--- src/rtl/flush_sequencer.sv ---
// End-of-image flush controller: drain, flush each packing stage in order, pulse a pipeline reset, report done.
// Optional FLUSH_SEQ_ABORT_EN adds an `abort` input that cuts the sequence short to the pipeline reset.
module flush_sequencer #(
  parameter int NUM_STAGES   = 2,
  parameter int DRAIN_CYCLES = 4,
  parameter int WAIT_CYCLES  = 4,
  parameter int TIMEOUT      = 255,
  localparam int SW = (NUM_STAGES > 1) ? $clog2(NUM_STAGES) : 1,
  localparam int CW = $clog2((DRAIN_CYCLES > TIMEOUT) ? DRAIN_CYCLES : TIMEOUT) + 1
) (
  input  logic                  clk,
  input  logic                  rst,
  input  logic                  done_image,
`ifdef FLUSH_SEQ_ABORT_EN
  input  logic                  abort,
`endif
  input  logic [NUM_STAGES-1:0] stage_idle,
  output logic [NUM_STAGES-1:0] flush,
  output logic                  rst_pipeline,
  output logic                  done_flush,
  output logic                  busy,
  output logic [SW-1:0]         cur_stage,
  output logic                  timeout_err
);

  typedef enum logic [2:0] {
    S_IDLE, S_DRAIN, S_FLUSH, S_SETTLE, S_RESET, S_DONE
  } state_t;

  state_t        state_reg;
  logic [SW-1:0] idx_reg;
  logic [CW-1:0] cnt_reg;
  logic          pending_reg;
  logic          timeout_err_reg;

  logic settled;
  logic timed_out;
  logic abort_req;

  assign settled   = (cnt_reg >= CW'(WAIT_CYCLES - 1)) && stage_idle[idx_reg];
  assign timed_out = (cnt_reg == CW'(TIMEOUT - 1));

`ifdef FLUSH_SEQ_ABORT_EN
  assign abort_req = abort &&
                     (state_reg == S_DRAIN || state_reg == S_FLUSH || state_reg == S_SETTLE);
`else
  assign abort_req = 1'b0;
`endif

  always_ff @(posedge clk) begin
    if (rst) begin
      state_reg       <= S_IDLE;
      idx_reg         <= '0;
      cnt_reg         <= '0;
      pending_reg     <= 1'b0;
      timeout_err_reg <= 1'b0;
    end else begin
      // A single request is remembered while busy; more collapse into it.
      if (state_reg != S_IDLE && done_image) pending_reg <= 1'b1;

      case (state_reg)
        S_IDLE: begin
          if (done_image || pending_reg) begin
            state_reg   <= S_DRAIN;
            cnt_reg     <= '0;
            pending_reg <= 1'b0;
          end
        end
        S_DRAIN: begin
          if (cnt_reg == CW'(DRAIN_CYCLES - 1)) begin
            state_reg <= S_FLUSH;
            idx_reg   <= '0;
          end else begin
            cnt_reg <= cnt_reg + CW'(1);
          end
        end
        S_FLUSH: begin
          state_reg <= S_SETTLE;
          cnt_reg   <= '0;
        end
        S_SETTLE: begin
          if (!timed_out) cnt_reg <= cnt_reg + CW'(1);
          if (settled || timed_out) begin
            if (!settled) timeout_err_reg <= 1'b1;
            if (idx_reg == SW'(NUM_STAGES - 1)) begin
              state_reg <= S_RESET;
            end else begin
              state_reg <= S_FLUSH;
              idx_reg   <= idx_reg + SW'(1);
            end
          end
        end
        S_RESET: state_reg <= S_DONE;
        S_DONE:  state_reg <= S_IDLE;
        default: state_reg <= S_IDLE;
      endcase

      // Abort overrides whatever the sequence would have done next.
      if (abort_req) begin
        state_reg   <= S_RESET;
        pending_reg <= 1'b0;
      end
    end
  end

  generate
    for (genvar gi = 0; gi < NUM_STAGES; gi++) begin : g_flush
      assign flush[gi] = (state_reg == S_FLUSH) && (idx_reg == SW'(gi));
    end
  endgenerate

  assign rst_pipeline = (state_reg == S_RESET);
  assign done_flush   = (state_reg == S_DONE);
  assign busy         = (state_reg != S_IDLE);
  assign cur_stage    = (state_reg == S_FLUSH || state_reg == S_SETTLE) ? idx_reg : '0;
  assign timeout_err  = timeout_err_reg;

endmodule
--- config.mk ---
export PLATFORM = asap7
export DESIGN_NAME = flush_sequencer
export DESIGN_NICKNAME = d
export VERILOG_FILES = /design/src/rtl/flush_sequencer.sv
export SDC_FILE = /design/constraint.sdc
export NUM_CORES = 1
export LEC_CHECK = 0
export BUFFER_PORTS_ARGS = -buffer_cell BUFx4_ASAP7_75t_R
export CAP_MARGIN = 20
export CORE_ASPECT_RATIO = 1.75
export CORE_MARGIN = 1.5
export CORE_UTILIZATION = 50
export CORNER = WC
export CTS_CLUSTER_SIZE = 28
export DETAILED_ROUTE_END_ITERATION = 6
export HOLD_SLACK_MARGIN = 12.0
export PLACE_DENSITY = 0.85
export RECOVER_POWER = 25
export SLEW_MARGIN = 20
export SYNTH_ARGS = -nofsm -noshare
export SYNTH_HDL_FRONTEND = slang
export SYNTH_SLANG_ARGS = --single-unit
--- constraint.sdc ---
# times in ps, capacitances in fF
create_clock -name clk -period 400 [get_ports clk]
set_input_delay 80 -clock clk [delete_from_list [all_inputs] [get_ports clk]]
set_output_delay 80 -clock clk [all_outputs]
set_load 1 [all_outputs]
==> results of run 1 <==
==> power groups by stage <==
stage               Combinational (mW)  Sequential (mW)  Clock (mW)
floorplan                       0.0180           0.0409           0
global placement                0.0246           0.0409           0
detailed placement              0.0249           0.0410           0
CTS                             0.0253           0.0395      0.0186
global route                    0.0272           0.0397      0.0197
finish                          0.0264           0.0396      0.0189
==> cell usage in the layout (no fill, tap or decap), types with 3 or more instances in the layout <==
cell type,netlist,layout
AND2x2_ASAP7_75t_R,6,6
AO21x1_ASAP7_75t_R,9,9
OR4x1_ASAP7_75t_R,6,6
BUFx2_ASAP7_75t_R,7,25
OR2x2_ASAP7_75t_R,4,4
OR3x1_ASAP7_75t_R,5,5
AND3x1_ASAP7_75t_R,17,17
OA211x2_ASAP7_75t_R,5,5
NOR2x1_ASAP7_75t_R,10,10
BUFx4_ASAP7_75t_R,0,11
INVx1_ASAP7_75t_R,21,21
DFFHQNx1_ASAP7_75t_R,15,15
AND4x1_ASAP7_75t_R,4,4
AO221x1_ASAP7_75t_R,3,3
OA21x2_ASAP7_75t_R,5,5
==> per-layer routing <==
metal / global-route usage [%] / vias to the layer above
M1: - / 511
M2: 8.52 / 660
M3: 14.6 / 57
M4: 1.82 / 13
M5: 2.07 / 0
M6: 0 / 0
M7: 0 / -
==> worst paths after layout <==
kind          startpoint      endpoint  slack (ps)  cells after the start
min reg2reg  timeout_err   timeout_err         102                      2
max           cnt_reg[5]  state_reg[2]         -13                      5
max reg2reg   cnt_reg[5]  state_reg[2]         -13                      5
min                  rst    cnt_reg[0]          40                      2
==> per-stage QoR <==
step,worst slack [ps],hold slack [ps],cell area [µm²],power [mW]
2_1_floorplan,-26.2,104,14.3,0.0589
3_3_place_gp,-13.4,101,17.9,0.0655
3_5_place_dp,-15.5,102,17.9,0.0659
4_1_cts,-10.6,40.8,18.5,0.0834
5_1_grt,-18.7,40.3,18.6,0.0866
6_report,-12.8,40.4,18.6,0.0848
==> final cells by class <==
type | instances | area share [%]
Tap cell | 50 | 7.82
Sequential cell | 15 | 23.5
Timing Repair Buffer | 36 | 16.7
Clock buffer | 4 | 1.56
Inverter | 22 | 5.24
Multi-Input combinational cell | 83 | 45.2
==> critical path: stages (launching register included) <==
cell                  delay [ps]
DFFHQNx1_ASAP7_75t_R          90
OR4x1_ASAP7_75t_R             64
OR5x1_ASAP7_75t_R             79
OA211x2_ASAP7_75t_R           66
OR5x2_ASAP7_75t_R             82
INVx2_ASAP7_75t_R             14
==> cell families (layout without fill, tap and decap cells) <==
| family | Yosys count | after routing |
|---|---|---|
| buffers and inverters | 29 | 62 |
| AO/OA/AOI/OAI | 27 | 27 |
| AND/OR/NAND/NOR | 56 | 56 |
| flip-flops | 15 | 15 |
==> timing repair <==
item / CTS / global route
setup buffers: 4 / 1
endpoints found under the setup margin: 12 / 16
pin swaps: 4 / 4
resized for setup: 2 / 1
==> results_tabular.tex, run 1 <==
\begin{tabular}{lr}
\hline
Metric & Value \\
\hline
\multicolumn{2}{l}{\textbf{Yosys}} \\
\quad Xor-xnor portion of the synthesized cell area & 0\% \\
\quad Cell types occupying the most area after synthesis & DFFHQNx1\_ASAP7\_75t\_R 31\%, AND3x1\_ASAP7\_75t\_R 11\%, INVx1\_ASAP7\_75t\_R 6.5\% \\
\quad Most frequent cell after synthesis & INVx1\_ASAP7\_75t\_R \\
\quad Average footprint of a synthesized cell & 0.111 µm² \\
\quad Area fraction in and, or, nand and nor cells after synthesis & 36.7\% \\
\quad Synth Net Count & 132 \\
\quad Share of the synthesized area in the top cell type & 31.0\% \\
\quad Dominant combinational cell family by area after synthesis & simple AND/OR/NAND/NOR gates \\
\quad Complex-gate fraction of the synthesized area & 21.8\% \\
\quad Gate count after technology mapping & 127 \\
\quad Share of async-settable or async-resettable flops after synthesis & 0\% \\
\quad Synth Flop Type & DFFHQNx1\_ASAP7\_75t\_R \\
\quad Number of register bits inferred by synthesis & 15 \\
\quad Leading area contributor after synthesis & DFFHQNx1\_ASAP7\_75t\_R \\
\quad List of most frequent post-synthesis cells & 21 x INVx1\_ASAP7\_75t\_R, 17 x AND3x1\_ASAP7\_75t\_R, 15 x DFFHQNx1\_ASAP7\_75t\_R, 10 x NOR2x1\_ASAP7\_75t\_R, 9 x AO21x1\_ASAP7\_75t\_R \\
\quad Summed instance area of the synthesized netlist & 14.1 µm² \\
\quad Fraction of the mapped netlist area in adder cells & 0\% \\
\quad Yosys Warn Count & 1 \\
\quad Count of distinct cell types in the synthesized netlist & 22 \\
\quad Post-synthesis sequential area ratio & 31.0\% \\
\multicolumn{2}{l}{\textbf{Clock network}} \\
\quad Hold buffer count at CTS & 0 \\
\quad Clock buffers created by TritonCTS & 3 \\
\quad Maximum buffer depth of the clock tree & 2 \\
\quad CTS HTree Levels & 1 \\
\quad Root Buffer & BUFx2\_ASAP7\_75t\_R \\
\quad Clock sinks & 15 \\
\quad Clock Latency Late Sink & 64 ps \\
\quad Clock transition at the register clock pins on the worst setup and hold paths after CTS & 42 ps \\
\quad Clock tree from TritonCTS & done \\
\multicolumn{2}{l}{\textbf{STA}} \\
\quad Max Clock Freq & 2420 MHz \\
\quad Number of setup violations in the final report & 8 \\
\quad Final critical-path required period & 413 ps \\
\quad Total negative slack & -55.6 ps \\
\quad Final Slew Violations & 0 \\
\quad RSZ-0062 raised after global routing & true \\
\quad Worst Setup Slack, final & -12.8 ps \\
\quad Max-slew headroom & 74.8\% \\
\quad Setup Skew & 5.36 ps \\
\quad Final number of hold-violating endpoints & 0 \\
\quad Measured slew at the worst slew-check pin & 80.5 ps \\
\quad Post-route clock period utilization & 103\% \\
\multicolumn{2}{l}{\textbf{Die}} \\
\quad Die footprint & 70.4 µm² \\
\quad Die Width & 7.02 µm \\
\quad Num rows & 25 \\
\quad Count of pins on the block boundary & 12 \\
\quad Standard cell core area & 27.0 µm² \\
\quad Starting density of the core & 52.3\% \\
\quad Die outline height & 10.0 µm \\
\multicolumn{2}{l}{\textbf{Worst setup path}} \\
\quad Arrival time at the worst endpoint & 458 ps \\
\quad CP Max Fanout & 4 \\
\quad Required time at the endpoint of the critical path & 445 ps \\
\quad Classification of the worst setup path & reg -> reg \\
\quad Startpoint type of the worst setup path & flip-flop \\
\quad Crit path capture type & flip-flop \\
\multicolumn{2}{l}{\textbf{Drt}} \\
\quad DR pass1 iterations & 4 \\
\quad Vias after detailed routing & 1241 \\
\quad Top sig layer & M5 \\
\quad First DRT Iteration DRCs & 33 \\
\quad Final wirelength & 318 µm \\
\quad M4 wire length & 17 µm \\
\quad M2 Routed Length & 96 µm \\
\quad Average vias per placed instance & 5.91 \\
\quad Post-route antenna net violation count & 0 \\
\quad Wire length per cell after detailed routing & 1.51 µm \\
\quad Number of design rule violations left after detail routing & 0 \\
\quad M3 wirelength from detailed routing & 192 µm \\
\multicolumn{2}{l}{\textbf{Layout}} \\
\quad Fill cells & 141 \\
\quad Share of the core filled with cells in the final layout & 69.1\% \\
\quad Footprint of the multi-input gates & 8.43 µm² \\
\quad Register area & 4.37 µm² \\
\quad Number of flip-flops under the largest register name & 9 \\
\quad Number of nets at the end of the flow & 166 \\
\quad Share of cells above drive strength 1 & 40.0\% \\
\quad Number of cells in the finished layout apart from fillers & 210 \\
\quad Area added between synthesis and finish & 32.1\% \\
\quad Diodes inserted & 0 \\
\multicolumn{2}{l}{\textbf{Pwr}} \\
\quad Static leakage power & 261 nW \\
\quad Internal Dissipation & 58.7 µW \\
\quad Switching component of the power & 25.9 µW \\
\quad Combinational group share of total power & 31.1\% \\
\quad Proportion of power drawn by flip-flops and latches & 46.7\% \\
\quad Net switching fraction of the power & 30.5\% \\
\quad Maximum vdd ir drop & 1310 µV \\
\quad Clock Power Share & 22.2\% \\
\quad Total power density per cell area & 4550 nW/µm² \\
\multicolumn{2}{l}{\textbf{Global route}} \\
\quad Total grt overflow & 0 \\
\quad Vias in the first global route & 1220 \\
\quad First-pass GRT wire length & 520 µm \\
\quad Maximum number of pins on one net before global-route repair & 12 \\
\quad Overall fraction of global-route tracks in use & 5.68\% \\
\multicolumn{2}{l}{\textbf{Outcome}} \\
\quad Failing checks & negative setup slack \\
\quad Outcome & finished with violations \\
\multicolumn{2}{l}{\textbf{Placement}} \\
\quad Weighted congestion reported at the end of routability-driven placement & 0.601 \\
\quad DPL Wire Length & 261 µm \\
\quad Input/output buffers & 11 \\
\quad Number of placed instances, taps included & 201 \\
\multicolumn{2}{l}{\textbf{Min path}} \\
\quad Hold crit path type & in -> reg \\
\multicolumn{2}{l}{\textbf{Flow run}} \\
\quad Max-cap viol count & 0 \\
\hline
\end{tabular}
Note: power is estimated with default switching activity, not from simulation.
==> run 2, diff against run 1 <==
==> constraint.sdc (replaced) <==
# times in ps, capacitances in fF
create_clock -name clk -period 400 [get_ports clk]
set_input_delay 60 -clock clk [delete_from_list [all_inputs] [get_ports clk]]
set_output_delay 60 -clock clk [all_outputs]
set_load 1 [all_outputs]
==> run 2 against run 1 <==
The flow still finishes with violations (negative setup slack). Fmax is 0.27% higher. Non-clock buffer count is 1 lower. Final cell count shrank 0.48%. Worst setup slack gained 1.1 ps. Critical endpoint unchanged. Largest power group unchanged.
==> results_tabular.tex, run 2 (synthesis results as in run 1) <==
\begin{tabular}{lr}
\hline
Metric & Value \\
\hline
\multicolumn{2}{l}{\textbf{Outcome}} \\
\quad Outcome & finished with violations \\
\quad Failing checks & negative setup slack \\
\multicolumn{2}{l}{\textbf{Global route}} \\
\quad Maximum number of pins on one net before global-route repair & 12 (unchanged) \\
\quad First-pass GRT wire length & 520 µm (unchanged) \\
\quad Total grt overflow & 0 (unchanged) \\
\quad Overall fraction of global-route tracks in use & 5.68\% (unchanged) \\
\quad Vias in the first global route & 1219 (-0.082\%) \\
\multicolumn{2}{l}{\textbf{Worst setup path}} \\
\quad Worst path top cell family by delay & simple AND/OR/NAND/NOR gates \\
\quad Classification of the worst setup path & reg -> reg \\
\quad Number of stages on the worst setup path & 5 (unchanged) \\
\quad CP cell instances & OR4x1, OR5x1, OA211x2, OR5x2, INVx2 \\
\quad Required time at the endpoint of the critical path & 445 ps (about the same) \\
\quad Crit path largest cell delay & 89 ps (about the same) \\
\quad Worst setup path start & cnt\_reg[5] \\
\quad Cell count of the worst reg-to-reg path & 5 (unchanged) \\
\quad Slowest cell on crit path & DFFHQNx1\_ASAP7\_75t\_R \\
\quad Number of buffers and inverters on the critical path & 1 (unchanged) \\
\quad Arrival time at the worst endpoint & 457 ps (about the same) \\
\quad Endpoint of the most critical setup path & state\_reg[2] \\
\quad Setup slack on the worst flop-to-flop path & -12 ps (about the same) \\
\quad CP Max Fanout & 4 (unchanged) \\
\quad Start of the worst register-to-register path & cnt\_reg[5] \\
\quad Startpoint type of the worst setup path & flip-flop \\
\quad Crit path capture type & flip-flop \\
\quad Reg2reg end & state\_reg[2] \\
\multicolumn{2}{l}{\textbf{Layout}} \\
\quad Fill cells & 144 (+2.1\%) \\
\quad Number of flip-flops under the largest register name & 9 (unchanged) \\
\quad Share of cells above drive strength 1 & 39.6\% (-0.38 points) \\
\quad Diodes inserted & 0 (unchanged) \\
\quad Most common cell after layout, fill and taps aside & BUFx2\_ASAP7\_75t\_R \\
\quad Area added between synthesis and finish & 31.1\% \\
\quad Leading cell types in the layout, fill and taps excluded & 25 x BUFx2\_ASAP7\_75t\_R, 21 x INVx1\_ASAP7\_75t\_R, 17 x AND3x1\_ASAP7\_75t\_R \\
\quad Number of nets at the end of the flow & 165 (-0.60\%) \\
\quad Share of the core filled with cells in the final layout & 68.6\% (-0.54 points) \\
\multicolumn{2}{l}{\textbf{Clock network}} \\
\quad CTS HTree Levels & 1 (unchanged) \\
\quad Clock Latency Late Sink & 64 ps (about the same) \\
\quad Clock sinks & 15 (unchanged) \\
\quad Clock tree from TritonCTS & done \\
\quad Root Buffer & BUFx2\_ASAP7\_75t\_R \\
\quad Clock transition at the register clock pins on the worst setup and hold paths after CTS & 42 ps (about the same) \\
\quad Maximum buffer depth of the clock tree & 2 (unchanged) \\
\quad Clock buffers created by TritonCTS & 3 (unchanged) \\
\quad Hold buffer count at CTS & 0 (unchanged) \\
\multicolumn{2}{l}{\textbf{Pwr}} \\
\quad Total power of the final layout & 83.9 µW (-1.1\%) \\
\quad Static leakage power & 257 nW (-1.3\%) \\
\quad Maximum vdd ir drop & 1300 µV (-0.18\%) \\
\quad Total power density per cell area & 4540 nW/µm² (-0.31\%) \\
\multicolumn{2}{l}{\textbf{Drt}} \\
\quad DR pass1 iterations & 3 (-1) \\
\quad Average vias per placed instance & 6.04 (+2.2\%) \\
\quad Number of design rule violations left after detail routing & 0 (unchanged) \\
\quad First DRT Iteration DRCs & 21 (-36\%) \\
\quad Vias after detailed routing & 1262 (+1.7\%) \\
\quad Post-route antenna net violation count & 0 (unchanged) \\
\quad Final wirelength & 317 µm (-0.31\%) \\
\quad Wire length per cell after detailed routing & 1.52 µm (+0.16\%) \\
\multicolumn{2}{l}{\textbf{Die}} \\
\quad Count of pins on the block boundary & 12 (unchanged) \\
\quad Starting density of the core & 52.3\% (unchanged) \\
\quad Die Width & 7.02 µm (unchanged) \\
\quad Die outline height & 10.0 µm (unchanged) \\
\quad Num rows & 25 (unchanged) \\
\quad Standard cell core area & 27.0 µm² (unchanged) \\
\quad Die footprint & 70.4 µm² (unchanged) \\
\multicolumn{2}{l}{\textbf{STA}} \\
\quad Post-route clock period utilization & 103\% (-0.28 points) \\
\quad RSZ-0062 raised after global routing & true \\
\quad Final Slew Violations & 0 (unchanged) \\
\quad Max-slew headroom & 74.6\% (-0.28 points) \\
\quad Worst Setup Slack, final & -11.7 ps (+1.10 ps) \\
\quad Number of setup violations in the final report & 8 (unchanged) \\
\quad Setup Skew & 5.12 ps (-0.244 ps) \\
\quad Final number of hold-violating endpoints & 0 (unchanged) \\
\quad Final critical-path required period & 412 ps (-1.10 ps) \\
\quad Measured slew at the worst slew-check pin & 81.4 ps (+0.882 ps) \\
\quad Max Clock Freq & 2430 MHz (+0.27\%) \\
\multicolumn{2}{l}{\textbf{Placement}} \\
\quad Weighted congestion reported at the end of routability-driven placement & 0.601 (unchanged) \\
\quad DPL Wire Length & 261 µm (unchanged) \\
\quad Input/output buffers & 11 (unchanged) \\
\multicolumn{2}{l}{\textbf{Min path}} \\
\quad Hold crit path type & in -> reg \\
\multicolumn{2}{l}{\textbf{Flow run}} \\
\quad Max-cap viol count & 0 (unchanged) \\
\hline
\end{tabular}
## run 2: changes by cell type in the layout (fill, tap and decap cells not counted)
cell                change
BUFx6f_ASAP7_75t_R      -1
## run 2: what timing repair did
item	in CTS	in global routing
setup endpoints to repair	11	14
endpoints found under the hold margin	0	0
setup buffers	4	0
pin swaps	4	4
resized for setup	1	0
## run 2: final cells by class
class | instances | area (µm²) | area share, %
Sequential cell | 15 | 4.37 | 23.6
Multi-Input combinational cell | 83 | 8.43 | 45.5
Inverter | 22 | 0.977 | 5.28
Timing Repair Buffer | 35 | 2.97 | 16.1
Clock buffer | 4 | 0.292 | 1.58
Tap cell | 50 | 1.46 | 7.88
## run 2: report_power, final
part	total, mW	switching, mW	internal (mW)
sequential	0.0395	0.00187	0.0376
clock	0.0189	0.0110	0.00790
combinational	0.0255	0.0128	0.0125
## run 2: worst min path at each step
stage / cells after the start / start / to / slack [ps]
2_1_floorplan: 2 / rst / cnt_reg[0] / 91
3_3_place_gp: 2 / rst / cnt_reg[0] / 96
3_5_place_dp: 2 / rst / cnt_reg[0] / 96
4_1_cts: 2 / rst / cnt_reg[0] / 21
5_1_grt: 2 / rst / cnt_reg[0] / 20
6_report: 2 / rst / cnt_reg[0] / 21
## run 2: metrics by stage
step                std cells  cell area [µm²]  TNS, ps  setup WS (ps)  hold WS [ps]
floorplan                 127             14.3    -53.3          -26.2          91.0
global placement          201             17.9    -43.2          -13.4          95.9
detailed placement        201             17.9    -75.1          -15.5          96.4
CTS                       209             18.5    -27.2          -10.6          20.8
global route              209             18.5     -138          -18.7          20.3
finish                    209             18.5    -51.4          -11.7          20.5
## run 2: worst reg2reg max path, stage delays in order (launching register included)
cell	delay [ps]
DFFHQNx1_ASAP7_75t_R	89
OR4x1_ASAP7_75t_R	64
OR5x1_ASAP7_75t_R	79
OA211x2_ASAP7_75t_R	66
OR5x2_ASAP7_75t_R	82
INVx2_ASAP7_75t_R	14
## run 2: routing by layer
metal / global-route usage, % / wire length [µm]
M6: 0 / 0
M3: 14.6 / 191
M5: 2.07 / 12
M4: 1.82 / 19
M2: 8.52 / 94
M7: 0 / 0
==> run 3, diff against run 2 <==
- CORE_ASPECT_RATIO: 1.75 -> not set
- CORE_UTILIZATION: 50 -> 52
- PLACE_DENSITY: 0.85 -> 0.87
==> run 3 against run 2 <==
The run still ends with negative setup slack unresolved. Sequential cell count stayed put. Routed wire length shrank 8.8%. Die area is 4.2% lower. Combinational power decreased by 6%. Register-to-register slack worse by 8 ps. Via count down 0.55%. First-iteration DRC count rose by 140%. Critical endpoint unchanged. Highest routed layer unchanged.
==> results_tabular.tex, run 3 (synthesis results as in run 1) <==
\begin{tabular}{lr}
\hline
Metric & Value \\
\hline
\multicolumn{2}{l}{\textbf{Outcome}} \\
\quad Outcome & finished with violations \\
\quad Failing checks & negative setup slack \\
\multicolumn{2}{l}{\textbf{Drt}} \\
\quad Wire length per cell after detailed routing & 1.50 µm (-1.3\%) \\
\quad Post-route antenna net violation count & 0 (unchanged) \\
\quad Number of design rule violations left after detail routing & 0 (unchanged) \\
\quad Final wirelength & 289 µm (-8.8\%) \\
\quad Average vias per placed instance & 6.50 (+7.7\%) \\
\quad DR pass1 iterations & 2 (-1) \\
\quad Vias after detailed routing & 1255 (-0.55\%) \\
\quad First DRT Iteration DRCs & 51 (+140\%) \\
\multicolumn{2}{l}{\textbf{STA}} \\
\quad Final worst hold slack & 20.6 ps (+0.0680 ps) \\
\quad Total negative slack & -92.4 ps (-41.1 ps) \\
\quad Number of setup violations in the final report & 9 (+1) \\
\quad Final Slew Violations & 0 (unchanged) \\
\quad Post-route clock period utilization & 105\% (+2.1 points) \\
\quad Setup Skew & 4.82 ps (-0.297 ps) \\
\quad Final number of hold-violating endpoints & 0 (unchanged) \\
\quad Worst Setup Slack, final & -20.1 ps (-8.43 ps) \\
\quad Measured slew at the worst slew-check pin & 90.6 ps (+9.19 ps) \\
\quad Final critical-path required period & 420 ps (+8.43 ps) \\
\quad Max Clock Freq & 2380 MHz (-2.0\%) \\
\quad Max-slew headroom & 71.7\% (-2.9 points) \\
\quad RSZ-0062 raised after global routing & true \\
\multicolumn{2}{l}{\textbf{Layout}} \\
\quad Number of nets at the end of the flow & 163 (-1.2\%) \\
\quad Most common cell after layout, fill and taps aside & BUFx2\_ASAP7\_75t\_R \\
\quad Diodes inserted & 0 (unchanged) \\
\quad Number of flip-flops under the largest register name & 9 (unchanged) \\
\quad Share of cells above drive strength 1 & 38.9\% (-0.77 points) \\
\quad Post-route standard cell area excluding fillers & 17.9 µm² (-3.3\%) \\
\quad Area added between synthesis and finish & 26.8\% \\
\quad Leading cell types in the layout, fill and taps excluded & 23 x BUFx2\_ASAP7\_75t\_R, 21 x INVx1\_ASAP7\_75t\_R, 17 x AND3x1\_ASAP7\_75t\_R \\
\multicolumn{2}{l}{\textbf{Die}} \\
\quad Starting density of the core & 56.0\% (+3.7 points) \\
\quad Die Width & 8.21 µm (+17\%) \\
\quad Count of pins on the block boundary & 12 (unchanged) \\
\quad Die footprint & 67.4 µm² (-4.2\%) \\
\quad Standard cell core area & 25.2 µm² (-6.6\%) \\
\quad Die outline height & 8.21 µm (-18\%) \\
\quad Num rows & 18 (-28\%) \\
\multicolumn{2}{l}{\textbf{Worst setup path}} \\
\quad CP cell instances & OR4x1, OR5x1, OA211x2, OR5x2, INVx2 \\
\quad Slowest cell on crit path & DFFHQNx1\_ASAP7\_75t\_R \\
\quad Classification of the worst setup path & reg -> reg \\
\quad Cell count of the worst reg-to-reg path & 5 (unchanged) \\
\quad Crit path capture type & flip-flop \\
\quad Crit path largest cell delay & 94 ps (+5 ps) \\
\quad Worst setup path start & cnt\_reg[4] \\
\quad Number of stages on the worst setup path & 5 (unchanged) \\
\quad Reg2reg end & state\_reg[2] \\
\quad Startpoint type of the worst setup path & flip-flop \\
\quad Endpoint of the most critical setup path & state\_reg[2] \\
\quad Number of buffers and inverters on the critical path & 1 (unchanged) \\
\quad Arrival time at the worst endpoint & 466 ps (+9 ps) \\
\quad CP Max Fanout & 3 (-1) \\
\quad Worst path top cell family by delay & simple AND/OR/NAND/NOR gates \\
\quad Start of the worst register-to-register path & cnt\_reg[4] \\
\quad Setup slack on the worst flop-to-flop path & -20 ps (-8 ps) \\
\quad Required time at the endpoint of the critical path & 446 ps (about the same) \\
\multicolumn{2}{l}{\textbf{Placement}} \\
\quad Weighted congestion reported at the end of routability-driven placement & 0.534 (-11\%) \\
\quad DPL Wire Length & 223 µm (-14\%) \\
\quad Placement Cell Area & 17.2 µm² (-4.0\%) \\
\quad Input/output buffers & 11 (unchanged) \\
\multicolumn{2}{l}{\textbf{Flow run}} \\
\quad Max-cap viol count & 0 (unchanged) \\
\multicolumn{2}{l}{\textbf{Pwr}} \\
\quad Static leakage power & 251 nW (-2.5\%) \\
\quad Clock Power Share & 23.4\% (+0.8 points) \\
\quad Net switching fraction of the power & 30.4\% (-0.19 points) \\
\quad Total power density per cell area & 4630 nW/µm² (+2.1\%) \\
\quad Switching component of the power & 25.2 µW (-1.9\%) \\
\quad Combinational group share of total power & 28.8\% (-1.6 points) \\
\quad Maximum vdd ir drop & 1930 µV (+48\%) \\
\quad Proportion of power drawn by flip-flops and latches & 47.8\% (+0.7 points) \\
\quad Internal Dissipation & 57.4 µW (-1.0\%) \\
\multicolumn{2}{l}{\textbf{Min path}} \\
\quad Hold crit path type & in -> reg \\
\quad Hold\_sp & rst \\
\multicolumn{2}{l}{\textbf{Clock network}} \\
\quad Root Buffer & BUFx2\_ASAP7\_75t\_R \\
\quad CTS HTree Levels & 1 (unchanged) \\
\quad Clock Latency Late Sink & 64 ps (about the same) \\
\quad Maximum buffer depth of the clock tree & 2 (unchanged) \\
\quad Clock transition at the register clock pins on the worst setup and hold paths after CTS & 44 ps (+2 ps) \\
\quad Clock tree from TritonCTS & done \\
\quad Clock sinks & 15 (unchanged) \\
\quad Hold buffer count at CTS & 0 (unchanged) \\
\quad Clock buffers created by TritonCTS & 3 (unchanged) \\
\multicolumn{2}{l}{\textbf{Global route}} \\
\quad Vias in the first global route & 1115 (-8.5\%) \\
\quad Maximum number of pins on one net before global-route repair & 13 (+1) \\
\quad First-pass GRT wire length & 479 µm (-7.9\%) \\
\quad Overall fraction of global-route tracks in use & 5.29\% (-0.40 points) \\
\quad Total grt overflow & 0 (unchanged) \\
\hline
\end{tabular}
run 3: what timing repair did:
item                                    in CTS  in global routing
endpoints found under the setup margin       5                 11
hold endpoints to repair                     0                  0
pin swaps                                    3                  1
setup buffers                                2                  3
gates resized for setup                      1                  1
run 3: power groups by stage:
stage,Combinational [mW],Clock [mW],Sequential (mW)
2_1_floorplan,0.0180,0,0.0409
3_3_place_gp,0.0234,0,0.0410
3_5_place_dp,0.0235,0,0.0411
4_1_cts,0.0237,0.0192,0.0396
5_1_grt,0.0249,0.0204,0.0397
6_report,0.0239,0.0194,0.0396
run 3: area by class of cell:
| class | count | area, µm² |
|---|---|---|
| Multi-Input combinational cell | 83 | 8.43 |
| Fill cell | 119 | 7.30 |
| Sequential cell | 15 | 4.37 |
| Timing Repair Buffer | 33 | 2.77 |
| Tap cell | 36 | 1.05 |
| Inverter | 22 | 0.977 |
| Clock buffer | 4 | 0.292 |
run 3: how the worst min path moves through the flow:
stage                     cells after the start          to
final                                         2  cnt_reg[0]
after global routing                          2  cnt_reg[0]
after CTS                                     2  cnt_reg[0]
after detailed placement                      2  cnt_reg[0]
after global placement                        2  cnt_reg[0]
after floorplan                               2  cnt_reg[0]
run 3: metal layers:
layer	GRT usage, %	part of all wire [%]	up-vias	wire (µm)
M7	0	0	-	0
M6	0	0	0	0
M5	1.29	2.4	0	7
M4	1.69	11	13	31
M3	10.9	51	92	147
M2	11.7	36	645	103
M1	-	-	505	-
run 3: worst reg2reg max path: stages, from the launching register on:
cell and delay, ps:
DFFHQNx1_ASAP7_75t_R 94, OR4x1_ASAP7_75t_R 66, OR5x1_ASAP7_75t_R 80, OA211x2_ASAP7_75t_R 65
OR5x2_ASAP7_75t_R 83, INVx2_ASAP7_75t_R 14
run 3: through the flow:
step / power, mW / worst slack, ps / util, % / instances
6_report: 0.0828 / -20.1 / 71.0 / 193
5_1_grt: 0.0850 / -26.1 / 71.0 / 193
4_1_cts: 0.0824 / -9.35 / 70.1 / 190
3_5_place_dp: 0.0646 / -9.57 / 68.2 / 184
3_3_place_gp: 0.0643 / -2.35 / 68.2 / 184
2_1_floorplan: 0.0589 / -26.2 / - / 127
